$ cat src/rtl/muldiv_unit.sv
// Iterative RV32M multiply/divide unit for the EX stage.
// Radix-2 shift-add multiply and restoring divide, 32 iterations per operation.
//
// state | meaning
// IDLE  | waiting for Start; StallReq follows Start & ~Flush
// CALC  | one multiplier/quotient bit per cycle, pipeline frozen
// DONE  | MdOut just written, Done high for this cycle only
module muldiv_unit (
  input  logic        clk,
  input  logic        rst_n,
  input  logic        Start,
  input  logic [2:0]  MdOp,
  input  logic [31:0] Operand1,
  input  logic [31:0] Operand2,
  input  logic        Flush,
  output logic        StallReq,
  output logic        Done,
  output logic [31:0] MdOut
);

  typedef enum logic [1:0] {IDLE, CALC, DONE} state_t;

  state_t      state;
  logic [2:0]  op_q;
  logic [31:0] a_q;
  logic [31:0] b_q;
  logic [63:0] acc;
  logic [4:0]  cnt;
  logic        neg_q;
  logic        neg_r;
  logic        div0;

  logic        signed_a;
  logic        signed_b;
  logic        neg_a;
  logic        neg_b;
  logic [32:0] mul_sum;
  logic [63:0] mul_nxt;
  logic [32:0] div_shift;
  logic [32:0] div_diff;
  logic [63:0] div_nxt;
  logic [63:0] acc_nxt;
  logic [63:0] prod;
  logic [31:0] quo;
  logic [31:0] rem;
  logic [31:0] result;

  assign signed_a = (MdOp == 3'd1) || (MdOp == 3'd2) || (MdOp == 3'd4) || (MdOp == 3'd6);
  assign signed_b = (MdOp == 3'd1) || (MdOp == 3'd4) || (MdOp == 3'd6);
  assign neg_a    = signed_a & Operand1[31];
  assign neg_b    = signed_b & Operand2[31];

  assign StallReq = (Start && (state == IDLE) && !Flush) || (state == CALC);

  // multiply: multiplier in b_q shifts out LSB first, product enters from the top
  assign mul_sum = {1'b0, acc[63:32]} + (b_q[0] ? {1'b0, a_q} : 33'd0);
  assign mul_nxt = {mul_sum, acc[31:1]};

  // divide: dividend in a_q shifts out MSB first; acc = {remainder, quotient}
  assign div_shift = {acc[63:32], a_q[31]};
  assign div_diff  = div_shift - {1'b0, b_q};
  assign div_nxt   = div_diff[32] ? {div_shift[31:0], acc[30:0], 1'b0}
                                  : {div_diff[31:0], acc[30:0], 1'b1};

  assign acc_nxt = op_q[2] ? div_nxt : mul_nxt;

  // zero divisor yields all-ones quotient; remainder naturally restores to the dividend
  assign prod = neg_q ? -acc_nxt : acc_nxt;
  assign quo  = div0 ? 32'hFFFF_FFFF : (neg_q ? -acc_nxt[31:0] : acc_nxt[31:0]);
  assign rem  = neg_r ? -acc_nxt[63:32] : acc_nxt[63:32];

  always_comb begin
    result = 32'd0;
    case (op_q)
      3'd0:                result = prod[31:0];
      3'd1, 3'd2, 3'd3:    result = prod[63:32];
      3'd4, 3'd5:          result = quo;
      default:             result = rem;
    endcase
  end

  always_ff @(posedge clk or negedge rst_n) begin
    if (!rst_n) begin
      state <= IDLE;
      op_q  <= 3'd0;
      a_q   <= 32'd0;
      b_q   <= 32'd0;
      acc   <= 64'd0;
      cnt   <= 5'd0;
      neg_q <= 1'b0;
      neg_r <= 1'b0;
      div0  <= 1'b0;
      Done  <= 1'b0;
      MdOut <= 32'd0;
    end else if (Flush) begin
      state <= IDLE;
      Done  <= 1'b0;
    end else begin
      case (state)
        IDLE: begin
          Done <= 1'b0;
          if (Start) begin
            op_q  <= MdOp;
            a_q   <= neg_a ? -Operand1 : Operand1;
            b_q   <= neg_b ? -Operand2 : Operand2;
            neg_q <= neg_a ^ neg_b;
            neg_r <= neg_a;
            div0  <= (Operand2 == 32'd0);
            acc   <= 64'd0;
            cnt   <= 5'd0;
            state <= CALC;
          end
        end
        CALC: begin
          acc <= acc_nxt;
          if (op_q[2]) a_q <= {a_q[30:0], 1'b0};
          else         b_q <= {1'b0, b_q[31:1]};
          if (cnt == 5'd31) begin
            MdOut <= result;
            Done  <= 1'b1;
            state <= DONE;
          end else begin
            cnt <= cnt + 5'd1;
          end
        end
        default: begin
          Done  <= 1'b0;
          state <= IDLE;
        end
      endcase
    end
  end

endmodule

$ cat config.mk
export PLATFORM = asap7
export DESIGN_NAME = muldiv_unit
export DESIGN_NICKNAME = d
export VERILOG_FILES = /design/src/rtl/muldiv_unit.sv
export SDC_FILE = /design/constraint.sdc
export NUM_CORES = 1
export LEC_CHECK = 0
export ABC_AREA = 1
export ABC_CLOCK_PERIOD_IN_PS = 2260
export BUFFER_PORTS_ARGS = -buffer_cell BUFx2_ASAP7_75t_R
export CORE_ASPECT_RATIO = 1.75
export CORE_MARGIN = 0.75
export CORE_UTILIZATION = 25
export CORNER = WC
export CTS_BUF_LIST = BUFx16f_ASAP7_75t_R
export CTS_CLUSTER_SIZE = 24
export DETAILED_ROUTE_END_ITERATION = 16
export GPL_ROUTABILITY_DRIVEN = 0
export PLACE_DENSITY = 0.45
export SLEW_MARGIN = 5
export SYNTH_ARGS = -nofsm -noshare
export SYNTH_HDL_FRONTEND = slang
export SYNTH_SLANG_ARGS = --single-unit
$ cat constraint.sdc
# times in ps, capacitances in fF
create_clock -name clk -period 2260 [get_ports clk]
set_clock_uncertainty 15 [all_clocks]
set_input_delay 339 -clock clk [delete_from_list [all_inputs] [get_ports clk]]
set_output_delay 339 -clock clk [all_outputs]
set_load 5 [all_outputs]
; Word level (Yosys, flattened, before mapping)
; Index checks and enable logic that the tools add are counted.
[word_totals]
register_bits = 174
output_inout_bits = 34
[op_classes]
addsub = 8
n_eq_ne = 17
n_mux = 28
bitwise = 4
reduce_logical = 22
[ops]
columns = cell, count
row1 = $mux 32, 10
row2 = $mux 64, 4
row3 = $neg 32->32, 4
row4 = $pmux 32 s2, 2
row5 = $pmux 64 s2, 1
row6 = $pmux 32 s3, 1
row7 = $neg 64->64, 1
row8 = $add 32x32->33, 1
row9 = $sub 33x32->33, 1
row10 = $logic_not 32->1, 1
row11 = $eq 3x3->1 const B, 4
row12 = $reduce_and 4->1, 3
row13 = $mux 5, 2
row14 = $pmux 5 s2, 1
row15 = $eq 3x2->1 const B, 3
row16 = $reduce_and 3->1, 3
row17 = $ne 2x2->1 const B, 4
row18 = $eq 3x1->1 const B, 2
row19 = $logic_or 1x1->1, 6
row20 = $mux 2, 3
row21 = $add 5x1->5 const B, 1
row22 = $eq 5x5->1 const B, 1
row23 = $pmux 2 s2, 1
row24 = $logic_not 3->1, 1
row25 = 14 further kinds, 18

; Depth between registers and ports, before layout
; Gate-level depths: netlist of the first run.
[logic_depth]
ltp_word = 8
depth_mapped = 27
mapped_depth_nobuf = 24

; Least setup slack after synthesis of the first run
; Ideal clock, no wire load.
[synth_timing]
path_kind = input port to flip-flop
startpoint = in Operand1[1]
endpoint = reg a_q[23]
arrival_ps = 942.9
setup_slack_ps = 1262.7
stages = 16
n_path_buf = 0
cell_sequence = NOR2x1 > NAND2x1 > OR3x1 > OR3x1 > OR3x1 > NOR2x1 > AND3x1 > AND3x1 > NAND2x1 > NOR2x1 > NAND2x1 > NOR2x1 > NOR2x1 > XOR2x2 > AO21x1 > OAI21x1
[synth_via]
elab_chain_cells = 4
[synth_lines]
columns = item, line
row1 = start: declaration, 13  ; input logic [31:0] Operand1,
row2 = $neg 32->32, 104  ; a_q <= neg_a ? -Operand1 : Operand1;
row3 = $mux 32, 104
row4 = $mux 32, 102  ; if (Start) begin
row5 = $pmux 32 s2, 99  ; case (state)
row6 = end signal: assignment, 104
row7 = end signal: assignment, 116  ; if (op_q[2]) a_q <= {a_q[30:0], 1'b0};
row8 = end: declaration, 25  ; logic [31:0] a_q;
; Every way passes these cells. The select of a mux whose other input is x is not followed.
; A chain may end at the register's enable or synchronous reset.

; Worst setup path in the final report of the first run
[layout_timing]
startpoint = reg b_q[0]
endpoint = reg MdOut[16]
[layout_via]
elab_chain_cells = 7
[layout_lines]
columns = item, line
row1 = start: declaration, 26  ; logic [31:0] b_q;
row2 = start signal: assignment, 105  ; b_q <= neg_b ? -Operand2 : Operand2;
row3 = start signal: assignment, 117  ; else b_q <= {1'b0, b_q[31:1]};
row4 = $sub 33x32->33, 61  ; assign div_diff = div_shift - {1'b0, b_q};
row5 = $mux 64, 62  ; assign div_nxt = div_diff[32] ? {div_shift[31:0], acc[30:0], 1'b0}
row6 = $mux 64 (*), 65  ; assign acc_nxt = op_q[2] ? div_nxt : mul_nxt;
row7 = $neg 32->32, 69  ; assign quo = div0 ? 32'hFFFF_FFFF : (neg_q ? -acc_nxt[31:0] : acc_nxt[31:0]);
row8 = $mux 32 (2 in series), 69
row9 = $pmux 32 s3 (*), 74  ; case (op_q)
row10 = end signal: assignment, 119  ; MdOut <= result;
row11 = end: declaration, 18  ; output logic [31:0] MdOut
; Every way passes the cells marked *; elsewhere a longest branch is shown, timed or not.

==> results by group, run 1 <==
Outcome
  – Status: completed

Setup path
  – Largest fanout on the critical path: 44
  – Worst endpoint required time: 2300 ps
  – Setup crit start kind: flop
  – Setup CP Type: flop to flop
  – CP arrival: 1275 ps
  – Worst r2r path cells: 25
  – CP endpoint kind: flop

Floorplan
  – Die Span Y: 48.81 µm
  – Initial Util: 25.21%
  – Chip Width: 28.53 µm
  – Die area: 1393 µm²
  – IO Pins: 105
  – Core area: 1268 µm²
  – Std-Cell Rows: 174

Logic synthesis
  – Synth unique cells: 45
  – Asr flop ratio synth: 100.0%
  – Area fraction of the dominant cell type after synthesis: 20.63%
  – Syn avg cell area: 0.1113 µm²
  – Synth warn: 1
  – Mapped Cells: 2873
  – Mapped Area: 319.7 µm²
  – Yosys reg bits: 174
  – Main area contributors after synthesis: DFFASRHQNx1 21%, OAI21x1 9.3%, AOI21x1 9.0%, NAND2x1 8.6%, NOR2x1 8.5%
  – Yosys top cell by area: DFFASRHQNx1
  – Most used flip-flop cell after synthesis: DFFASRHQNx1
  – Seq/Total Area, Yosys: 20.63%

Timing
  – Hold Fails Final Rpt: 0
  – Slew @ Worst Pin: 246.3 ps
  – Count of pins over their slew limit: 0
  – Endpoints failing setup: 0
  – Setup TNS: 0 ps
  – RSZ-0062 raised after global routing: false
  – Final period util: 54.68%
  – Fmax: 0.8092 GHz
  – Slew headroom: 23.02%
  – Min cycle time layout: 1236 ps
  – Post-route worst setup slack: 1024 ps

Drt
  – Residual DRC: 0
  – Post-DRT Antenna Nets: 0
  – Final WL: 10.35 mm
  – M3 routed WL: 6.265 mm
  – Via count: 24657
  – Routed M2 length: 3.478 mm
  – DR WL/cell: 2.975 µm
  – 1st-pass router iterations: 5
  – Vias per cell: 7.087
  – DRT iter0 DRCs: 371
  – Routed wl M4: 334 µm

Cells and area
  – Antenna Cells: 0
  – Fill cells: 6337
  – Final core utilization: 27.26%
  – Multi-input logic area: 218.9 µm²
  – Area Growth Syn to Fin: 8.154%
  – Layout cell share with drive strength beyond 1: 20.31%
  – Final Net Count: 3103
  – FF/Latch Area: 65.96 µm²

Power
  – Pwr dens: 2463 nW/µm²
  – VDD IR max: 0.0007986 V
  – Leakage: 3413 nW

Clock tree
  – Setup bufs post-CTS: 0
  – Clock transition at the registers of the reported paths: 22 ps
  – Worst-case clock buffer depth: 2
  – TritonCTS Sinks: 174
  – CTS Hold Bufs: 0
  – TritonCTS clock tree: done
  – Post-CTS sizing: 0
  – CTS root buffer: BUFx16f
  – Num CTS Buffers: 17
  – H-tree levels: 4
  – Worst skew pair latency: 96 ps

GRT
  – Largest net degree at the start of global routing: 68
  – First-pass GRT wire length: 14.66 mm
  – GRT Util Overall: 8.898%
  – Vias in the first global route: 22542
  – GR Overflow Total: 0

Run
  – Max_cap viols: 0

Placed design
  – # port buffers: 104
  – DP Worst Slack: 1037 ps
  – Post-DP HPWL: 8.756 mm

Min path
  – Hold path cells: 1
  – Hold crit path type: flop to flop
-- worst max-delay path, cell delays in order, from the launching register on --
cell	delay (ps)
DFFASRHQNx1	80
BUFx5	80
INVx4	69
NAND2x1	47
INVx1	27
FAx1	51
INVx1	36
AOI21x1	34
OAI21x1	21
NOR2x1	20
OAI21x1	17
AOI21x1	27
OAI21x1	36
NAND2x2	91
BUFx2	126
AOI21x1	36
AOI21x1	61
NOR2x1	60
NAND2x2	42
NOR2x2	32
NAND2x2	34
NAND2x2	23
NAND2x1	31
XOR2x1	41
AOI21x1	18
AOI21x1	23
-- cell type report --
cell class / instances / area share [%]
clock buffer: 17 / 1.577
clock inverter: 15 / 1.054
inverter: 465 / 6.008
multi-input combinational: 2059 / 63.31
sequential: 174 / 19.07
tap: 436 / 3.677
tie: 174 / 2.201
timing repair buffer: 139 / 3.095
-- report_power, final --
| part | internal (mW) | leakage (nW) | switching [mW] | total [mW] |
|---|---|---|---|---|
| Combinational | 0.236 | 2880 | 0.410 | 0.650 |
| Clock | 0.0456 | 161 | 0.0409 | 0.0867 |
| Sequential | 0.0827 | 377 | 0.0321 | 0.115 |
| Total | 0.365 | 3410 | 0.484 | 0.852 |
-- Yosys cell counts, types with 23 or more instances --
master	instances
AND2x2	82
AND3x1	84
AO21x1	217
AO32x1	63
AOI21x1	247
BUFx2	151
DFFASRHQNx1	174
INVx1	445
NAND2x1	315
NAND2x2	23
NAND3x1	26
NOR2x1	312
OA21x2	122
OAI21x1	254
OR3x1	39
XNOR2x2	28
XOR2x2	117
-- placed cells by master (no fill, tap or decap), drive strengths merged, types with 32 or more instances in the layout --
| master | count |
|---|---|
| BUF | 156 |
| AND3 | 84 |
| XNOR2 | 32 |
| OA21 | 122 |
| INV | 472 |
| TIEHI | 174 |
| OR3 | 39 |
| NOR2 | 329 |
| OAI21 | 254 |
| AO21 | 217 |
| NAND2 | 338 |
| XOR2 | 121 |
| AND2 | 83 |
| AO32 | 63 |
| AOI21 | 247 |
| DFFASRHQN | 174 |
-- stage by stage --
step	hold slack (ps)	power (mW)	cell area, µm²	std cells
floorplan	64.26	0.6801	327.3	3046
global placement	66.55	0.7649	336.4	3445
detailed placement	68.95	0.7650	336.4	3445
CTS	68.56	0.8531	345.5	3477
global route	71.89	0.8867	345.8	3479
finish	68.69	0.8517	345.8	3479
-- final timing paths --
check	from	endpoint	slack [ps]
max	b_q[0]$_DFFE_PN0P_	MdOut[16]$_DFFE_PN0P_	1024
min	acc[0]$_DFFE_PN0P_	acc[0]$_DFFE_PN0P_	69
max reg2reg	b_q[0]$_DFFE_PN0P_	MdOut[16]$_DFFE_PN0P_	1024
min reg2reg	acc[0]$_DFFE_PN0P_	acc[0]$_DFFE_PN0P_	69
max in group asynchronous	rst_n	Done$_DFFE_PN0P_	1805
min in group asynchronous	rst_n	b_q[29]$_DFFE_PN0P_	239
-- per-layer routing --
layer | share of wire, % | vias to the layer above | track usage (%)
M7 | 0 | - | 0
M6 | 0 | 2 | 0
M5 | 2.6 | 2 | 2.234
M4 | 3.2 | 110 | 0.9665
M3 | 61 | 783 | 22.66
M2 | 34 | 14306 | 16.32
M1 | - | 9454 | -
-- kinds of logic after synthesis --
kind of cell,after synthesis,synth area share (%)
xor gates and xnor gates,153,7.711
DFF,174,20.63
AOI/OAI and AO/OA,957,32.86
other,1,0.01368
buffers and inverters,639,10.89
adders and majority gates,4,0.2098
and+or+nand+nor,945,27.69
-- flip-flops by register name, indices dropped and copies added (netlist names) --
signal and cells:
acc 64, Done 1, MdOut 32, neg_q 1, b_q 32, neg_r 1, a_q 32, cnt 5
op_q 3, div0 1, state 2
(Power assumes the default switching activity.)
==> run 2: changes to the inputs <==
--- a/config.mk
+++ b/config.mk
@@ -6,7 +6,7 @@
 export NUM_CORES = 1
 export LEC_CHECK = 0
 export ABC_AREA = 1
-export ABC_CLOCK_PERIOD_IN_PS = 2260
+export ABC_CLOCK_PERIOD_IN_PS = 1150
 export BUFFER_PORTS_ARGS = -buffer_cell BUFx2_ASAP7_75t_R
 export CORE_ASPECT_RATIO = 1.75
 export CORE_MARGIN = 0.75
==> constraint.sdc (replaced) <==
# times in ps, capacitances in fF
create_clock -name clk -period 1150 [get_ports clk]
set_clock_uncertainty 15 [all_clocks]
set_input_delay 172.5 -clock clk [delete_from_list [all_inputs] [get_ports clk]]
set_output_delay 172.5 -clock clk [all_outputs]
set_load 5 [all_outputs]
==> results by group, run 2 (synthesis gave the netlist of run 1 again) <==
Timing
  – Count of pins over their slew limit: 0 (unchanged)
  – Min cycle time layout: 1080 ps (-156.1 ps)
  – Slew headroom: 24.41% (+1.4 points)
  – Endpoints failing setup: 0 (unchanged)
  – Setup TNS: 0 ps (unchanged)
  – Fmax: 0.9263 GHz (+14%)
  – Final period util: 93.88% (+39 points)
  – Min Hold Slack: 64.46 ps (-4.232 ps)
  – RSZ-0062 raised after global routing: false
  – Slew @ Worst Pin: 241.9 ps (-4.442 ps)
  – Hold Fails Final Rpt: 0 (unchanged)

Setup path
  – Worst endpoint required time: 1187 ps (-1113 ps)
  – Crit-path cells: BUFx5, NOR2x1, AND2x2, INVx1, FAx1, NAND2x1, NOR2x1, OAI21x1, INVx1, AOI21x1, NOR2x1, INVx1, NAND3x1, AOI21x1, AOI21x1, NAND2x1, INVx1, NAND2x1, NOR2x1, NAND2x1, OAI21x1, AOI21x1, OAI21x1, AOI21x1
  – Largest delay contributor family on the critical path: simple AND/OR/NAND/NOR gates
  – Largest fanout on the critical path: 43 (-2.3%)
  – WP buf/inv: 5 (unchanged)
  – Worst r2r src: b_q[0]$_DFFE_PN0P_
  – CP arrival: 1116 ps (-159 ps)
  – Register-to-register setup slack: 70 ps (-954 ps)
  – Slowest stage delay, CP: 103 ps (-22 ps)
  – Worst r2r dst: MdOut[26]$_DFFE_PN0P_
  – CP endpoint kind: flop
  – Crit-path slowest cell: DFFASRHQNx1
  – Setup CP Type: flop to flop
  – Crit-path most repeated cell: AOI21x1
  – Setup crit start kind: flop
  – Worst r2r path cells: 24 (-4.0%)

Drt
  – Vias per cell: 7.075 (-0.17%)
  – 1st-pass router iterations: 4 (-1)
  – DRT iter0 DRCs: 314 (-15%)
  – Via count: 24714 (+0.23%)
  – Final WL: 10.56 mm (+2.0%)
  – Residual DRC: 0 (unchanged)
  – Post-DRT Antenna Nets: 0 (unchanged)
  – DR WL/cell: 3.022 µm (+1.6%)

Clock tree
  – Worst-case clock buffer depth: 2 (unchanged)
  – H-tree levels: 4 (unchanged)
  – Clock transition at the registers of the reported paths: 22 ps (about the same)
  – TritonCTS clock tree: done
  – Worst skew pair latency: 100 ps (+4 ps)
  – CTS Hold Bufs: 0 (unchanged)
  – Setup bufs post-CTS: 0 (unchanged)
  – CTS root buffer: BUFx16f
  – Post-CTS sizing: 0 (unchanged)
  – Num CTS Buffers: 17 (unchanged)
  – TritonCTS Sinks: 174 (unchanged)

GRT
  – First-pass GRT wire length: 14.82 mm (+1.1%)
  – Largest net degree at the start of global routing: 64 (-5.9%)
  – GRT Util Overall: 9.025% (+0.13 points)
  – GR Overflow Total: 0 (unchanged)
  – Vias in the first global route: 22555 (+0.058%)

Floorplan
  – Chip Width: 28.53 µm (unchanged)
  – Std-Cell Rows: 174 (unchanged)
  – Initial Util: 25.21% (unchanged)
  – IO Pins: 105 (unchanged)
  – Die area: 1393 µm² (unchanged)
  – Core area: 1268 µm² (unchanged)
  – Die Span Y: 48.81 µm (unchanged)

Cells and area
  – Final Net Count: 3117 (+0.45%)
  – Area Growth Syn to Fin: 8.495%
  – Commonest cells after routing, fill and taps aside: 438 x INVx1, 315 x NAND2x1, 312 x NOR2x1
  – Number of flip-flops in the largest register: 64 (unchanged)
  – Antenna Cells: 0 (unchanged)
  – Commonest non-fill, non-tap cell in the layout: INVx1
  – Layout cell share with drive strength beyond 1: 20.67% (+0.36 points)
  – Register with the most flip-flops: acc

Placed design
  – # port buffers: 104 (unchanged)
  – Post-DP HPWL: 8.984 mm (+2.6%)

Outcome
  – Status: completed

Power
  – Leakage: 3434 nW (+0.60%)
  – VDD IR max: 0.001972 V (+150%)
  – Pwr dens: 4881 nW/µm² (+98%)

Min path
  – Hold crit path type: primary input to asynchronous set/reset pin

Run
  – Max_cap viols: 0 (unchanged)
==> run 2: metrics by stage <==
step | total power, mW | setup WS, ps | std cells | utilization (%) | cell area (µm²)
6_report | 1.693 | 70.41 | 3493 | 27.35 | 346.9
5_1_grt | 1.762 | 32.51 | 3493 | 27.35 | 346.9
4_1_cts | 1.696 | 68.01 | 3493 | 27.35 | 346.9
3_5_place_dp | 1.524 | 81.40 | 3461 | 26.63 | 337.8
3_3_place_gp | 1.525 | 84.44 | 3461 | 26.63 | 337.8
2_1_floorplan | 1.333 | 203.2 | 3046 | - | 327.3
==> run 2: area by class of cell <==
| class | count | area [µm²] |
|---|---|---|
| fill | 6330 | 921.6 |
| multi-input combinational | 2059 | 218.9 |
| sequential | 174 | 65.96 |
| inverter | 465 | 20.78 |
| tap | 436 | 12.71 |
| timing repair buffer | 153 | 11.82 |
| tie | 174 | 7.611 |
| clock buffer | 17 | 5.453 |
| clock inverter | 15 | 3.616 |
==> run 2: power breakdown <==
| group | internal (mW) | leakage, nW | switching (mW) |
|---|---|---|---|
| logic | 0.475 | 2900 | 0.821 |
| registers | 0.163 | 377 | 0.0614 |
| clock network | 0.0896 | 160 | 0.0798 |
==> run 2: layer usage <==
metal	wire, µm	share of wire (%)	vias to the layer above	GRT usage, %
M1	-	-	9476	-
M2	3527	33	14333	16.48
M3	6316	60	777	22.71
M4	371	3.5	128	1.180
M5	342	3.2	0	2.504
M6	0	0	0	0
M7	0	0	-	0
==> run 2: how the worst max path moves through the flow <==
stage	startpoint	end	slack [ps]	depth (start not counted)
after floorplan	b_q[0]$_DFFE_PN0P_	MdOut[16]$_DFFE_PN0P_	203	26
after global placement	b_q[0]$_DFFE_PN0P_	MdOut[26]$_DFFE_PN0P_	84	24
after detailed placement	b_q[0]$_DFFE_PN0P_	MdOut[26]$_DFFE_PN0P_	81	24
after CTS	b_q[0]$_DFFE_PN0P_	MdOut[26]$_DFFE_PN0P_	68	24
after global routing	b_q[0]$_DFFE_PN0P_	MdOut[26]$_DFFE_PN0P_	33	24
final	b_q[0]$_DFFE_PN0P_	MdOut[26]$_DFFE_PN0P_	70	24
==> run 2: worst register-to-register path, stage by stage, from the launching register on <==
cell,delay (ps)
DFFASRHQNx1,103
BUFx5,94
NOR2x1,52
AND2x2,42
INVx1,24
FAx1,46
NAND2x1,50
NOR2x1,27
OAI21x1,51
INVx1,45
AOI21x1,49
NOR2x1,45
INVx1,27
NAND3x1,18
AOI21x1,23
AOI21x1,35
NAND2x1,46
INVx1,35
NAND2x1,25
NOR2x1,41
NAND2x1,40
OAI21x1,26
AOI21x1,30
OAI21x1,26
AOI21x1,19
==> run 3: changes to the inputs <==
--- a/config.mk
+++ b/config.mk
@@ -8,7 +8,6 @@
 export ABC_AREA = 1
 export ABC_CLOCK_PERIOD_IN_PS = 1150
 export BUFFER_PORTS_ARGS = -buffer_cell BUFx2_ASAP7_75t_R
-export CORE_ASPECT_RATIO = 1.75
 export CORE_MARGIN = 0.75
 export CORE_UTILIZATION = 25
 export CORNER = WC
==> results by group, run 3 (synthesis gave the netlist of run 1 again) <==
Drt
  – Via count: 24857 (+0.58%)
  – Vias per cell: 7.348 (+3.8%)
  – DR WL/cell: 2.909 µm (-3.8%)
  – 1st-pass router iterations: 4 (unchanged)
  – Post-DRT Antenna Nets: 0 (unchanged)
  – Final WL: 9.841 mm (-6.8%)
  – DRT iter0 DRCs: 467 (+49%)
  – Residual DRC: 0 (unchanged)

Clock tree
  – Worst skew pair latency: 97 ps (-3 ps)
  – H-tree levels: 4 (unchanged)
  – CTS root buffer: BUFx16f
  – TritonCTS clock tree: done
  – CTS Hold Bufs: 0 (unchanged)
  – Worst-case clock buffer depth: 2 (unchanged)
  – Post-CTS sizing: 0 (unchanged)
  – Setup bufs post-CTS: 0 (unchanged)
  – TritonCTS Sinks: 174 (unchanged)
  – Clock transition at the registers of the reported paths: 21 ps (about the same)
  – Num CTS Buffers: 17 (unchanged)

Min path
  – Hold wc startpoint: acc[0]$_DFFE_PN0P_
  – Hold crit path type: flop to flop
  – Hold path cells: 1
  – Hold Path Sink: acc[0]$_DFFE_PN0P_

Cells and area
  – Number of flip-flops in the largest register: 64 (unchanged)
  – Area Growth Syn to Fin: 6.950%
  – Antenna Cells: 0 (unchanged)
  – Register with the most flip-flops: acc
  – Commonest non-fill, non-tap cell in the layout: INVx1
  – Commonest cells after routing, fill and taps aside: 439 x INVx1, 315 x NAND2x1, 312 x NOR2x1
  – Layout cell share with drive strength beyond 1: 20.51% (-0.16 points)
  – Design Area, Final: 341.9 µm² (-1.4%)
  – Final Net Count: 3112 (-0.16%)

Timing
  – Fmax: 0.9631 GHz (+4.0%)
  – Slew headroom: 26.03% (+1.6 points)
  – Min Hold Slack: 66.96 ps (+2.504 ps)
  – Hold Fails Final Rpt: 0 (unchanged)
  – Count of pins over their slew limit: 0 (unchanged)
  – Final period util: 90.29% (-3.6 points)
  – Endpoints failing setup: 0 (unchanged)
  – Setup TNS: 0 ps (unchanged)
  – Min cycle time layout: 1038 ps (-41.28 ps)
  – RSZ-0062 raised after global routing: false
  – Slew @ Worst Pin: 236.7 ps (-5.183 ps)

Setup path
  – Setup CP Type: flop to flop
  – CP arrival: 1078 ps (-38 ps)
  – Worst endpoint required time: 1190 ps (+3 ps)
  – CP endpoint kind: flop
  – Crit-path slowest cell: DFFASRHQNx1
  – Worst r2r src: b_q[0]$_DFFE_PN0P_
  – Crit-path most repeated cell: AOI21x1
  – Worst r2r dst: MdOut[26]$_DFFE_PN0P_
  – Crit-path cells: BUFx5, NOR2x1, AND2x2, INVx1, FAx1, NAND2x1, NOR2x1, OAI21x1, INVx1, AOI21x1, NOR2x1, INVx1, NAND3x1, AOI21x1, AOI21x1, NAND2x1, INVx1, NAND2x1, NOR2x1, NAND2x1, OAI21x1, AOI21x1, OAI21x1, AOI21x1
  – Worst r2r path cells: 24 (unchanged)
  – Register-to-register setup slack: 112 ps (+41 ps)
  – Setup crit start kind: flop
  – Largest fanout on the critical path: 43 (unchanged)
  – Slowest stage delay, CP: 102 ps (-2 ps)

GRT
  – First-pass GRT wire length: 14.12 mm (-4.7%)
  – GR Overflow Total: 0 (unchanged)
  – Largest net degree at the start of global routing: 66 (+3.1%)
  – GRT Util Overall: 8.465% (-0.56 points)
  – Vias in the first global route: 21608 (-4.2%)

Floorplan
  – Die area: 1388 µm² (-0.31%)
  – Initial Util: 25.09% (-0.11 points)
  – Std-Cell Rows: 132 (-24%)
  – Chip Width: 37.26 µm (+31%)
  – Die Span Y: 37.26 µm (-24%)
  – IO Pins: 105 (unchanged)
  – Core area: 1274 µm² (+0.44%)

Power
  – Leakage: 3413 nW (-0.61%)
  – Post-route total power: 1.674 mW (-1.2%)
  – Pwr dens: 4894 nW/µm² (+0.27%)
  – VDD IR max: 0.001749 V (-11%)

Placed design
  – Area post-placement: 334.4 µm² (-1.0%)
  – # port buffers: 104 (unchanged)
  – Post-DP HPWL: 8.146 mm (-9.3%)

Outcome
  – Status: completed

Run
  – Max_cap viols: 0 (unchanged)
[run 3: worst max-delay path by stage]
stage                       start                    end  depth (start not counted)
6_report       b_q[0]$_DFFE_PN0P_  MdOut[26]$_DFFE_PN0P_                         24
5_1_grt        b_q[0]$_DFFE_PN0P_  MdOut[26]$_DFFE_PN0P_                         24
4_1_cts        b_q[0]$_DFFE_PN0P_  MdOut[26]$_DFFE_PN0P_                         24
3_5_place_dp   b_q[0]$_DFFE_PN0P_  MdOut[26]$_DFFE_PN0P_                         24
3_3_place_gp   b_q[0]$_DFFE_PN0P_  MdOut[26]$_DFFE_PN0P_                         24
2_1_floorplan  b_q[0]$_DFFE_PN0P_  MdOut[16]$_DFFE_PN0P_                         26
[run 3: metal layers]
layer  part of all wire, %  vias to the layer above  track usage, %  wire length (µm)
M1                       -                     9472               -                 -
M2                      47                    14318           22.22              4586
M3                      47                      996           16.19              4578
M4                     5.5                       71           1.452               540
M5                     1.4                        0           1.347               134
M6                       0                        0               0                 0
M7                       0                        -               0                 0
[run 3: critical path: cells and delay by family, from the launching register on]
family                   cells  cell delay (ps)
AO/OA/AOI/OAI                8              252
buffers and inverters        5              212
adder cells (fa/ha/maj)      1               48
flip-flops                   1              102
AND/OR/NAND/NOR             10              362
[run 3: cell type report]
type	count	area [µm²]
inverter	465	20.78
clock buffer	17	5.453
tie	174	7.611
sequential	174	65.96
multi-input combinational	2059	218.9
fill	6183	932.1
clock inverter	15	2.056
tap	331	9.652
timing repair buffer	148	11.50
[run 3: stage by stage]
stage,setup slack [ps],std cells,utilization (%)
6_report,111.7,3383,26.84
4_1_cts,109.2,3383,26.84
3_5_place_dp,117.4,3351,26.25
2_1_floorplan,203.2,3046,-
5_1_grt,61.26,3383,26.84
3_3_place_gp,120.5,3351,26.25
[run 3: where the power goes]
| group | switching [mW] | internal [mW] |
|---|---|---|
| logic | 0.813 | 0.474 |
| clock network | 0.0696 | 0.0853 |
| registers | 0.0658 | 0.163 |
| total | 0.948 | 0.722 |
